$ cat src/rtl/data_mem_ctrl.sv
// Load/store unit memory-port controller.
// Accepts one load/store from the pipeline, places it on a single-outstanding
// memory port with lane-aligned byte enables and data, extracts/extends load
// data, and returns a one-cycle completion (with error on misalign, illegal
// size or timeout).
// Ports:
//   clk_i, rst_ni            clock, async active-low reset
//   req_*                    pipeline request (valid/ready, store, size,
//                            unsigned, addr, wdata, rd)
//   mem_*                    memory port (req/gnt, we, addr, be, wdata,
//                            rvalid/rdata)
//   rsp_*                    one-cycle completion (valid, rd, data, err)
//   stall_o                  hold pipeline while a request is outstanding
module data_mem_ctrl #(
  parameter int unsigned TIMEOUT_CYCLES = 255
) (
  input  logic        clk_i,
  input  logic        rst_ni,
  input  logic        req_valid_i,
  output logic        req_ready_o,
  input  logic        req_store_i,
  input  logic [1:0]  req_size_i,
  input  logic        req_unsigned_i,
  input  logic [31:0] req_addr_i,
  input  logic [31:0] req_wdata_i,
  input  logic [4:0]  req_rd_i,
  output logic        mem_req_o,
  input  logic        mem_gnt_i,
  output logic        mem_we_o,
  output logic [31:0] mem_addr_o,
  output logic [3:0]  mem_be_o,
  output logic [31:0] mem_wdata_o,
  input  logic        mem_rvalid_i,
  input  logic [31:0] mem_rdata_i,
  output logic        rsp_valid_o,
  output logic [4:0]  rsp_rd_o,
  output logic [31:0] rsp_data_o,
  output logic        rsp_err_o,
  output logic        stall_o
);

  localparam int unsigned CNT_W = 16;

  typedef enum logic [1:0] {S_IDLE, S_REQ, S_WAIT, S_RESP} state_t;

  state_t             r_state;
  logic [CNT_W-1:0]   r_cnt;
  logic               r_store;
  logic [1:0]         r_size;
  logic               r_unsigned;
  logic [1:0]         r_lane;
  logic [4:0]         r_rd;
  logic               r_ready;
  logic               r_mem_req;
  logic               r_mem_we;
  logic [31:0]        r_mem_addr;
  logic [3:0]         r_mem_be;
  logic [31:0]        r_mem_wdata;
  logic               r_rsp_valid;
  logic               r_rsp_err;
  logic [4:0]         r_rsp_rd;
  logic [31:0]        r_rsp_data;

  logic               w_illegal;
  logic [3:0]         w_be;
  logic [31:0]        w_wdata;
  logic [7:0]         w_lane_byte;
  logic [15:0]        w_lane_half;
  logic [31:0]        w_load_data;
  logic               w_timeout;

  // Request decode: alignment check, byte enables and lane replication
  always_comb begin
    w_illegal = 1'b0;
    w_be      = 4'b0000;
    w_wdata   = req_wdata_i;
    case (req_size_i)
      2'b00: begin
        w_be    = 4'b0001 << req_addr_i[1:0];
        w_wdata = {4{req_wdata_i[7:0]}};
      end
      2'b01: begin
        w_be      = 4'b0011 << req_addr_i[1:0];
        w_wdata   = {2{req_wdata_i[15:0]}};
        w_illegal = req_addr_i[0];
      end
      2'b10: begin
        w_be      = 4'b1111;
        w_illegal = |req_addr_i[1:0];
      end
      default: w_illegal = 1'b1;
    endcase
  end

  // Load lane select and sign/zero extension from the latched request
  always_comb begin
    w_lane_byte = mem_rdata_i[7:0];
    case (r_lane)
      2'd1:    w_lane_byte = mem_rdata_i[15:8];
      2'd2:    w_lane_byte = mem_rdata_i[23:16];
      2'd3:    w_lane_byte = mem_rdata_i[31:24];
      default: w_lane_byte = mem_rdata_i[7:0];
    endcase
    w_lane_half = r_lane[1] ? mem_rdata_i[31:16] : mem_rdata_i[15:0];
    case (r_size)
      2'b00:   w_load_data = {{24{~r_unsigned & w_lane_byte[7]}}, w_lane_byte};
      2'b01:   w_load_data = {{16{~r_unsigned & w_lane_half[15]}}, w_lane_half};
      default: w_load_data = mem_rdata_i;
    endcase
  end

  // Last cycle of the allowed REQ+WAIT window
  assign w_timeout = (r_cnt == CNT_W'(TIMEOUT_CYCLES - 1));

  // Controller state, latched request and registered outputs
  always_ff @(posedge clk_i or negedge rst_ni) begin
    if (!rst_ni) begin
      r_state     <= S_IDLE;
      r_cnt       <= '0;
      r_store     <= 1'b0;
      r_size      <= 2'b00;
      r_unsigned  <= 1'b0;
      r_lane      <= 2'b00;
      r_rd        <= '0;
      r_ready     <= 1'b1;
      r_mem_req   <= 1'b0;
      r_mem_we    <= 1'b0;
      r_mem_addr  <= '0;
      r_mem_be    <= '0;
      r_mem_wdata <= '0;
      r_rsp_valid <= 1'b0;
      r_rsp_err   <= 1'b0;
      r_rsp_rd    <= '0;
      r_rsp_data  <= '0;
    end else begin
      case (r_state)
        S_IDLE: begin
          if (req_valid_i) begin
            r_cnt      <= '0;
            r_ready    <= 1'b0;
            r_store    <= req_store_i;
            r_size     <= req_size_i;
            r_unsigned <= req_unsigned_i;
            r_lane     <= req_addr_i[1:0];
            r_rd       <= req_rd_i;
            if (w_illegal) begin
              r_state     <= S_RESP;
              r_rsp_valid <= 1'b1;
              r_rsp_err   <= 1'b1;
            end else begin
              r_state     <= S_REQ;
              r_mem_req   <= 1'b1;
              r_mem_we    <= req_store_i;
              r_mem_addr  <= {req_addr_i[31:2], 2'b00};
              r_mem_be    <= w_be;
              r_mem_wdata <= w_wdata;
            end
          end
        end
        S_REQ, S_WAIT: begin
          // Completion wins over a timeout landing in the same cycle
          if ((r_state == S_REQ && mem_gnt_i && mem_rvalid_i) ||
              (r_state == S_WAIT && mem_rvalid_i)) begin
            r_state     <= S_RESP;
            r_mem_req   <= 1'b0;
            r_rsp_valid <= 1'b1;
            r_rsp_err   <= 1'b0;
            r_rsp_rd    <= r_store ? 5'd0 : r_rd;
            r_rsp_data  <= r_store ? 32'd0 : w_load_data;
          end else if (w_timeout) begin
            r_state     <= S_RESP;
            r_mem_req   <= 1'b0;
            r_rsp_valid <= 1'b1;
            r_rsp_err   <= 1'b1;
            r_rsp_rd    <= '0;
            r_rsp_data  <= '0;
          end else begin
            r_cnt <= r_cnt + CNT_W'(1);
            if (r_state == S_REQ && mem_gnt_i) begin
              r_state   <= S_WAIT;
              r_mem_req <= 1'b0;
            end
          end
        end
        S_RESP: begin
          r_state     <= S_IDLE;
          r_ready     <= 1'b1;
          r_rsp_valid <= 1'b0;
          r_rsp_err   <= 1'b0;
          r_rsp_rd    <= '0;
          r_rsp_data  <= '0;
        end
        default: begin
          r_state <= S_IDLE;
          r_ready <= 1'b1;
        end
      endcase
    end
  end

  assign req_ready_o = r_ready;
  assign mem_req_o   = r_mem_req;
  assign mem_we_o    = r_mem_we;
  assign mem_addr_o  = r_mem_addr;
  assign mem_be_o    = r_mem_be;
  assign mem_wdata_o = r_mem_wdata;
  assign rsp_valid_o = r_rsp_valid;
  assign rsp_rd_o    = r_rsp_rd;
  assign rsp_data_o  = r_rsp_data;
  assign rsp_err_o   = r_rsp_err;

  // Stall is combinational so the pipeline holds in the accepting cycle
  assign stall_o = (r_state == S_IDLE && req_valid_i) ||
                   (r_state == S_REQ) || (r_state == S_WAIT);

endmodule

$ cat config.mk
export PLATFORM = ihp-sg13g2
export DESIGN_NAME = data_mem_ctrl
export DESIGN_NICKNAME = d
export VERILOG_FILES = /design/src/rtl/data_mem_ctrl.sv
export SDC_FILE = /design/constraint.sdc
export NUM_CORES = 1
export LEC_CHECK = 0
export BUFFER_PORTS_ARGS = -buffer_cell sg13g2_buf_2
export CAP_MARGIN = 15
export CORE_MARGIN = 30
export CORE_UTILIZATION = 48
export CTS_BUF_LIST = sg13g2_buf_8
export CTS_CLUSTER_SIZE = 4
export DETAILED_ROUTE_END_ITERATION = 8
export MAX_ROUTING_LAYER = Metal4
export PLACE_DENSITY = 0.83
export RECOVER_POWER = 50
export SYNTH_ARGS = -nofsm -noshare
export SYNTH_HDL_FRONTEND = slang
export SYNTH_SLANG_ARGS = --single-unit
$ cat constraint.sdc
create_clock -name clk_i -period 1.3 [get_ports clk_i]
set_input_delay 0 -clock clk_i [delete_from_list [all_inputs] [get_ports clk_i]]
set_output_delay 0 -clock clk_i [all_outputs]
set_load 0.02 [all_outputs]
# Yosys cells after proc, flatten, opt, wreduce, memory -nomap -nowiden
# Index checks and enable logic that the tools add are counted.
# Widths: inputs -> output; s select.
# classes
bitwise_logic	4
n_addsub	1
reduce_logical	23
eq_ne	17
shifts	2
muxes	39
# op_table
cell	count
$pmux 32 s2	3
$mux 32	3
$mux 16	4
$pmux 16 s2	1
$pmux 8 s3	1
$add 16x1->16 const B	1
$eq 16x8->1 const B	1
$mux 5	3
$pmux 4 s3	1
$mux 1	11
$eq 2x2->1 const B	5
$mux 2	5
$ne 2x2->1 const B	5
$pmux 5 s2	1
$pmux 1 s3	3
$eq 2x1->1 const B	4
$reduce_and 2->1	4
$reduce_and 4->1	2
$logic_not 2->1	3
$pmux 2 s3	1
$reduce_and 3->1	2
$reduce_bool 2->1	3
$logic_and 1x1->1	4
$ne 4x4->1 const B	1
8 further kinds	14
# totals
output_inout_bits	111
register_bits	137

# Longest topological paths before layout
# Gate-level depths: netlist of the first run.
# logic_depth
ltp_word	7
depth_mapped	9
depth_no_buf	5

# Least setup slack after synthesis of the first run
# OpenSTA, ideal clock, no wires.
# synth_path
kind	flip-flop to flip-flop
start	reg r_cnt[1]
end	reg r_rsp_data[10], in the netlist rsp_data_o[10]
n_path_buf	4
setup_ns	0.119
setup_slack_ns	-0.024
path_stages_with_launch	10
required_ns	1.181
t_arrival_ns	1.205
path_cell_list	dfrbpq_1 buf_8 nand4_1 buf_4 nor4_2 a21oi_2 or2_1 buf_4 buf_8 a21o_1
# synth_via
elab_chain_cells	3
# synth_lines
element	line	text
start, declared	47	logic [CNT_W-1:0] r_cnt;
start signal, assigned	178	r_cnt <= r_cnt + CNT_W'(1);
$eq 16x8->1	113	assign w_timeout = (r_cnt == CNT_W'(TIMEOUT_CYCLES - 1));
$ne 3x3->1 (no source line)	-	
$reduce_and 2->1 (no source line)	-	
end signal, assigned	169	r_rsp_data <= r_store ? 32'd0 : w_load_data;
end, declared	62	logic [31:0] r_rsp_data;
# Every way passes these cells.
# A chain may end at the register's enable or synchronous reset.

# Worst setup path after layout of the first run
# layout_path
start	in req_size_i[0]
end	reg r_mem_wdata[25], in the netlist mem_wdata_o[25]
# layout_via
elab_chain_cells	4
elab_cells_between_ends	7
cone_classes	2 x eq/ne; 2 x mux; 1 x bitwise; 2 x reduce/logical
# layout_lines
element	line	text
start, declared	22	input logic [1:0] req_size_i,
$eq 2x2->1, or another cell as far along	77	case (req_size_i)
$pmux 1 s3	77	
$not 1->1 (no source line)	-	
$reduce_and 3->1 (no source line)	-	
end signal, assigned	156	r_mem_wdata <= w_wdata;
end, declared	58	logic [31:0] r_mem_wdata;
# Parallel ways exist; a longest one is shown, timed or not.

==> results of run 1 <==
-- critical path, delay by kind of cell --
kind            cells  cell delay, ns
compound gates      3            0.29
buf+inv             5            1.09
simple gates        1            0.08
-- what timing repair did --
action	4_1_cts	5_1_grt
hold endpoints to repair	104	0
hold buffers	105	0
gates resized for setup	2	26
setup endpoints to repair	11	84
pin swaps	0	13
cloned	0	0
setup buffers	3	9
-- logic make-up (layout without fill, tap and decap cells) --
kind of cell | Yosys count | count (layout) | synth area share (%)
AOI/OAI and AO/OA | 200 | 200 | 16.2
xor gates and xnor gates | 7 | 7 | 0.831
buffers and inverters | 70 | 516 | 4.66
DFF | 137 | 137 | 54.9
muxes | 54 | 54 | 8.17
other | 1 | 2 | 0.0593
and+or+nand+nor | 210 | 210 | 15.2
-- flip-flops by register name (all words and copies together) (netlist names) --
| name | count |
|---|---|
| mem_wdata_o | 32 |
| rsp_data_o | 32 |
| mem_addr_o | 30 |
| r_cnt | 16 |
| r_rd | 5 |
| rsp_rd_o | 5 |
| mem_be_o | 4 |
| r_lane | 2 |
| r_size | 2 |
| r_state | 2 |
| mem_req_o | 1 |
| mem_we_o | 1 |
| r_store | 1 |
| r_unsigned | 1 |
| req_ready_o | 1 |
| rsp_err_o | 1 |
| rsp_valid_o | 1 |
-- cell type report --
type,count,area [sq um],area share (%)
inverters,14,78.0,0.442
flip-flops and latches,137,6710,38.0
repair buffers,444,4680,26.5
clock inverters,9,49.0,0.277
multi-input cells,471,4980,28.2
clock buffers,49,1160,6.54
tie cells,2,14.5,0.0822
-- worst max-delay path by stage --
| stage | start | end | slack (ns) | cells after the start |
|---|---|---|---|---|
| after detailed placement | r_state[0] | r_cnt[14] | -0.07 | 6 |
| after CTS | r_cnt[4] | r_cnt[15] | 0.01 | 6 |
| final | req_size_i[0] | mem_wdata_o[25] | 0.02 | 9 |
| after global placement | r_state[0] | r_cnt[11] | 0.03 | 6 |
| after floorplan | r_cnt[1] | rsp_data_o[10] | 0.02 | 9 |
| after global routing | r_cnt[4] | rsp_data_o[13] | -0.02 | 7 |
-- per-stage QoR --
step	TNS, ns	utilization [%]	hold slack, ns
6_report	0	69.8	0.0261
2_1_floorplan	0	-	0.0810
3_5_place_dp	-0.106	57.9	0.190
4_1_cts	0	69.6	0.00793
5_1_grt	-0.290	69.8	0.0155
3_3_place_gp	0	57.9	0.189
-- per-layer routing --
layer,GRT usage (%),part of all wire (%),vias up
Metal1,-,-,3375
Metal2,25.6,49,3342
Metal3,16.2,44,372
Metal4,0.806,6.5,0
Metal5,-,0,-
-- cells in the mapped netlist, types with 4 or more instances --
cell type and number:
buf_2 9, nor2b_1 28, and2_1 20, nand2_1 64
buf_1 41, dfrbpq_1 137, o21ai_1 81, nand3b_1 17
a22oi_1 11, nor3_1 12, inv_1 14, nand4_1 8
nand3_1 9, nand2b_1 7, xnor2_1 4, nor2_1 33
a221oi_1 6, mux2_1 53, a21o_1 29, a21oi_1 72
-- power by group --
part	switching, mW	total, mW	internal [mW]
clock	1.39	4.16	2.77
sequential	0.748	8.93	8.18
combinational	3.50	6.10	2.60
==> impl_metrics.ini, run 1 <==
[run_status]
outcome = finished, violations left
violations = max-fanout violations

[drt]
wirelength_um = 38500
wl_per_cell_um = 34.2
firstDrtPassIters = 5
wl_metal2_um = 18900
routed-wl-metal3_um = 17100
viasPerCell = 6.30
vias = 7089
drtIter0Drc = 514
routed-wl-metal4_um = 2520
drc = 0
detail-route-antenna-nets = 0

[yosys]
synth_top_area_share_pct = 54.9
ys_top_cells_by_area = dfrbpq_1 (55%), mux2_1 (7.9%), o21ai_1 (6.0%)
yosysWarnings = 1
synth.largest_area_cell = dfrbpq_1
yosysSeqAreaShare_pct = 54.9
synth_cells = 679
synth_area_sq_mm = 0.0122
synth_cell_types = 32
synthFlopType = dfrbpq_1
synth.avg_cell_area_sq_um = 18.0
ys_ff_latch = 137

[global_route]
overflow = 0
antenna_found_initial = 0
grt_pass1_wl_um = 55600
grt_max_degree = 17
grt_pass1_vias = 7131
gr-usage-all-layers_pct = 14.4

[setup_path]
cp_max_fo = 8
r2r-end = rsp_data_o[0]
crit_path_start_kind = primary input
r2r_start = r_cnt[4]
path_cells = dlygate4sd3_1 -> buf_2 -> inv_2 -> buf_4 -> nand2_1 -> a21oi_1 -> a21oi_1 -> dlygate4sd3_1 -> o21ai_1
cp.arrival_ns = 1.44
ff2ff_setup_slack_ns = 0.04
required_ns = 1.46
critPathKind = primary input to register
r2r.worst_path.cells = 7
slowest_stage = dlygate4sd3_1
end_kind = register
slowest_delay_ns = 0.41

[finish]
nets = 1229
design_area_sq_mm = 0.0177
drive_above_1_share_pct = 23.4
fill_cells = 1104
n_antenna_cell = 0
area_growth_syn_to_layout_pct = 44.5
fin_cells = 1126
final_cell_mix = buf_2 (186), buf_1 (139), dfrbpq_1 (136)
mostFrequentLayoutCell = buf_2

[hold_path]
hp-class = primary input to register
worstHoldStart = mem_rdata_i[8]
worstHoldPathCells = 4
hold_end = rsp_data_o[8]

[timing]
max_freq_mhz = 780
hold_violations = 0
tightest_slew_ns = 0.364
setup_viol = 0
rsz0062_at_grt = true
drv_slew = 0
setup_ws_ns = 0.0177
finalCriticalPeriod_ns = 1.28
final.setup_skew_ns = 0.00779
drv_fanout = 1
post-route-period-util_pct = 98.6
max_slew_margin_pct = 85.5

[run]
maxCapViolations = 0

[clocking]
root_buffer = buf_8
clockBufferDepth = 3
numCtsBuffers = 49
cts.reportedPaths.clkPinSlew_ns = 0.03
cts.sinks = 137
insertion_delay_ns = 0.30
tritoncts = done
h-tree-depth = 5

[die]
core_area_sq_mm = 0.0253
start_util_pct = 48.3
chipWidth_um = 220
taps = 0
die-area_sq_mm = 0.0482
io_pins = 221
rows = 42
fp.dieH_um = 220

[power]
leakagePower_nw = 642
ir_drop_v = 0.0120
report.power.total_mw = 19.2
powerDensity_mw_per_mm2 = 1090

[placement]
post-place-ws_ns = -0.0701
io_buffers = 218
gp_congestion = 0.788
dp_hpwl_um = 25900
place_inst = 951
placedInstanceArea_sq_mm = 0.0147
Note: power is estimated with default switching activity, not from simulation.
==> run 2, diff against run 1 <==
--- a/config.mk
+++ b/config.mk
@@ -5,15 +5,18 @@
 export SDC_FILE = /design/constraint.sdc
 export NUM_CORES = 1
 export LEC_CHECK = 0
+export ABC_AREA = 1
 export BUFFER_PORTS_ARGS = -buffer_cell sg13g2_buf_2
 export CAP_MARGIN = 15
+export CELL_PAD_IN_SITES_DETAIL_PLACEMENT = 0
+export CELL_PAD_IN_SITES_GLOBAL_PLACEMENT = 1
 export CORE_MARGIN = 30
-export CORE_UTILIZATION = 48
-export CTS_BUF_LIST = sg13g2_buf_8
+export CORE_UTILIZATION = 38
+export CTS_BUF_LIST = sg13g2_buf_4
 export CTS_CLUSTER_SIZE = 4
 export DETAILED_ROUTE_END_ITERATION = 8
 export MAX_ROUTING_LAYER = Metal4
-export PLACE_DENSITY = 0.83
+export PLACE_DENSITY = 0.84
 export RECOVER_POWER = 50
 export SYNTH_ARGS = -nofsm -noshare
 export SYNTH_HDL_FRONTEND = slang
==> impl_metrics.ini, run 2 <==
[setup_path]
slowest_delay_ns = 0.23
critPathMostFrequentCell = o21ai_1
r2r_start = r_state[0]
required_ns = 1.56
crit_start = r_state[0]
ff2ff_setup_slack_ns = 0.09
end_kind = register
r2r-end = rsp_data_o[31]
slowest_stage = dfrbpq_1
cp_num_buf_inv = 3
crit_cells = 9
cp.arrival_ns = 1.47
critPathKind = register to register
crit_path_start_kind = register
crit_family = buffers and inverters
path_cells = nand3_1 -> o21ai_1 -> nand2_2 -> nor2_2 -> buf_8 -> buf_4 -> buf_1 -> o21ai_1 -> o21ai_1
critical_path.endpoint = rsp_data_o[31]
r2r.worst_path.cells = 9
cp_max_fo = 7

[timing]
setup_viol = 0
setup_tns_ns = 0
max_slew_margin_pct = 88.7
tightest_slew_ns = 0.283
setup_ws_ns = 0.0857
final.setup_skew_ns = 0.0124
hold_violations = 0
finalCriticalPeriod_ns = 1.21
drv_slew = 0
max_freq_mhz = 824
drv_fanout = 1
post-route-period-util_pct = 93.4

[yosys]
synth_area_sq_mm = 0.0121
synth_cell_types = 32
synth.largest_area_cell = dfrbpq_1
synth_top_area_share_pct = 55.4
synthFlopType = dfrbpq_1
synth.avg_cell_area_sq_um = 16.4
yosysSeqAreaShare_pct = 55.4
yosysMostFrequentCell = dfrbpq_1
ys_ff_latch = 137
yosysWarnings = 1
synth_common_cells = dfrbpq_1 (137), inv_1 (111), nand2_1 (105)
synth_cells = 741
ys_top_cells_by_area = dfrbpq_1 (55%), mux2_1 (7.9%), o21ai_1 (7.0%)

[clocking]
clockBufferDepth = 3
cts.reportedPaths.clkPinSlew_ns = 0.04
cts.sinks = 137
h-tree-depth = 5
numCtsBuffers = 49
insertion_delay_ns = 0.39
tritoncts = done
root_buffer = buf_4

[global_route]
grt_max_degree = 17
gr-usage-all-layers_pct = 10.7
grt_pass1_vias = 6851
overflow = 0
grt_pass1_wl_um = 49700
antenna_found_initial = 0

[run_status]
outcome = finished, violations left
violations = max-fanout violations

[power]
p_sw_mw = 5.44
power.share.sequential_pct = 50.9
p_int_mw = 12.5
p_sw_share_pct = 30.4
leakagePower_nw = 1030
clock_power_share_pct = 13.9
p_comb_share_pct = 35.2
powerDensity_mw_per_mm2 = 1040
ir_drop_v = 0.0146
report.power.total_mw = 17.9

[placement]
io_buffers = 218
gp_congestion = 0.750
dp_hpwl_um = 25200
placedInstanceArea_sq_mm = 0.0146
post-place-ws_ns = -0.0256

[die]
die-area_sq_mm = 0.0569
taps = 0
io_pins = 221
start_util_pct = 38.3
rows = 47
fp.dieH_um = 239
core_area_sq_mm = 0.0316
chipWidth_um = 239

[finish]
fin_util_pct = 54.3
drive_above_1_share_pct = 22.7
design_area_sq_mm = 0.0172
mostFrequentLayoutCell = buf_2
n_antenna_cell = 0
fill_cells = 1759
area_growth_syn_to_layout_pct = 41.7
final_cell_mix = buf_2 (180), buf_1 (133), dfrbpq_1 (132)
nets = 1300

[drt]
vias = 6362
firstDrtPassIters = 4
wl_per_cell_um = 28.3
viasPerCell = 5.31
detail-route-antenna-nets = 0
drc = 0
drtIter0Drc = 307
wirelength_um = 33900

[hold_path]
hp-class = primary input to register
worstHoldPathCells = 5

[run]
maxCapViolations = 0
[run 2: metrics by stage]
step	hold WS [ns]	instances
floorplan	0.0811	742
global placement	0.177	1020
detailed placement	0.186	1022
CTS	0.00388	1190
global route	0.0458	1197
finish	0.0351	1197
[run 2: cells by family (layout without fill, tap and decap cells)]
group	after synthesis	after routing	share of synthesized area, %
multiplexers	53	53	7.93
other	1	2	0.0599
AND/OR/NAND/NOR	235	235	15.7
buffers and inverters	154	609	8.58
XOR/XNOR	1	1	0.120
AO/OA/AOI/OAI	160	160	12.3
flip-flops	137	137	55.4
[run 2: how the worst min path moves through the flow]
stage                              from  slack [ns]         endpoint
after global placement      req_valid_i        0.18         r_cnt[1]
final                     req_size_i[1]        0.04       r_state[1]
after global routing      req_size_i[1]        0.05  mem_wdata_o[18]
after CTS                        rst_ni       0.004   rsp_data_o[27]
after detailed placement    req_valid_i        0.19         r_cnt[1]
after floorplan             req_valid_i        0.08         r_cnt[1]
[run 2: power by group through the flow]
stage          sequential [mW]  combinational, mW  clock [mW]
2_1_floorplan             9.86               2.74           0
3_3_place_gp              9.13               6.09           0
3_5_place_dp              9.13               6.16           0
4_1_cts                   9.10               6.40        2.53
5_1_grt                   9.28               6.93        2.75
6_report                  9.11               6.30        2.49
[run 2: repair_timing]
| action | 4_1_cts | 5_1_grt |
|---|---|---|
| setup buffers | 1 | 6 |
| hold buffers | 109 | 1 |
| pin swaps | 1 | 7 |
| endpoints found under the hold margin | 115 | 6 |
| resized for setup | 1 | 21 |
| setup endpoints to repair | 13 | 80 |
[run 2: layout make-up]
class	count	area, sq um	area share (%)
clock buffers	49	711	4.14
clock inverters	9	49.0	0.285
inverters	116	650	3.78
multi-input cells	449	4390	25.6
flip-flops and latches	137	6720	39.1
tie cells	2	14.5	0.0845
repair buffers	435	4640	27.0
[run 2: layer usage]
layer   wire length, um  track usage (%)  vias to the layer above
Metal4              527           0.0151                        0
Metal1                -                -                     3397
Metal5                0                -                        -
Metal2            17300             18.3                     2883
Metal3            16000             13.2                       82
[run 2: worst register-to-register path, delay by kind of cell, from the launching register on]
family | cells | stage delay, ns
buffers and inverters | 3 | 0.34
AOI/OAI and AO/OA | 3 | 0.20
and+or+nand+nor | 3 | 0.32
DFF | 1 | 0.23
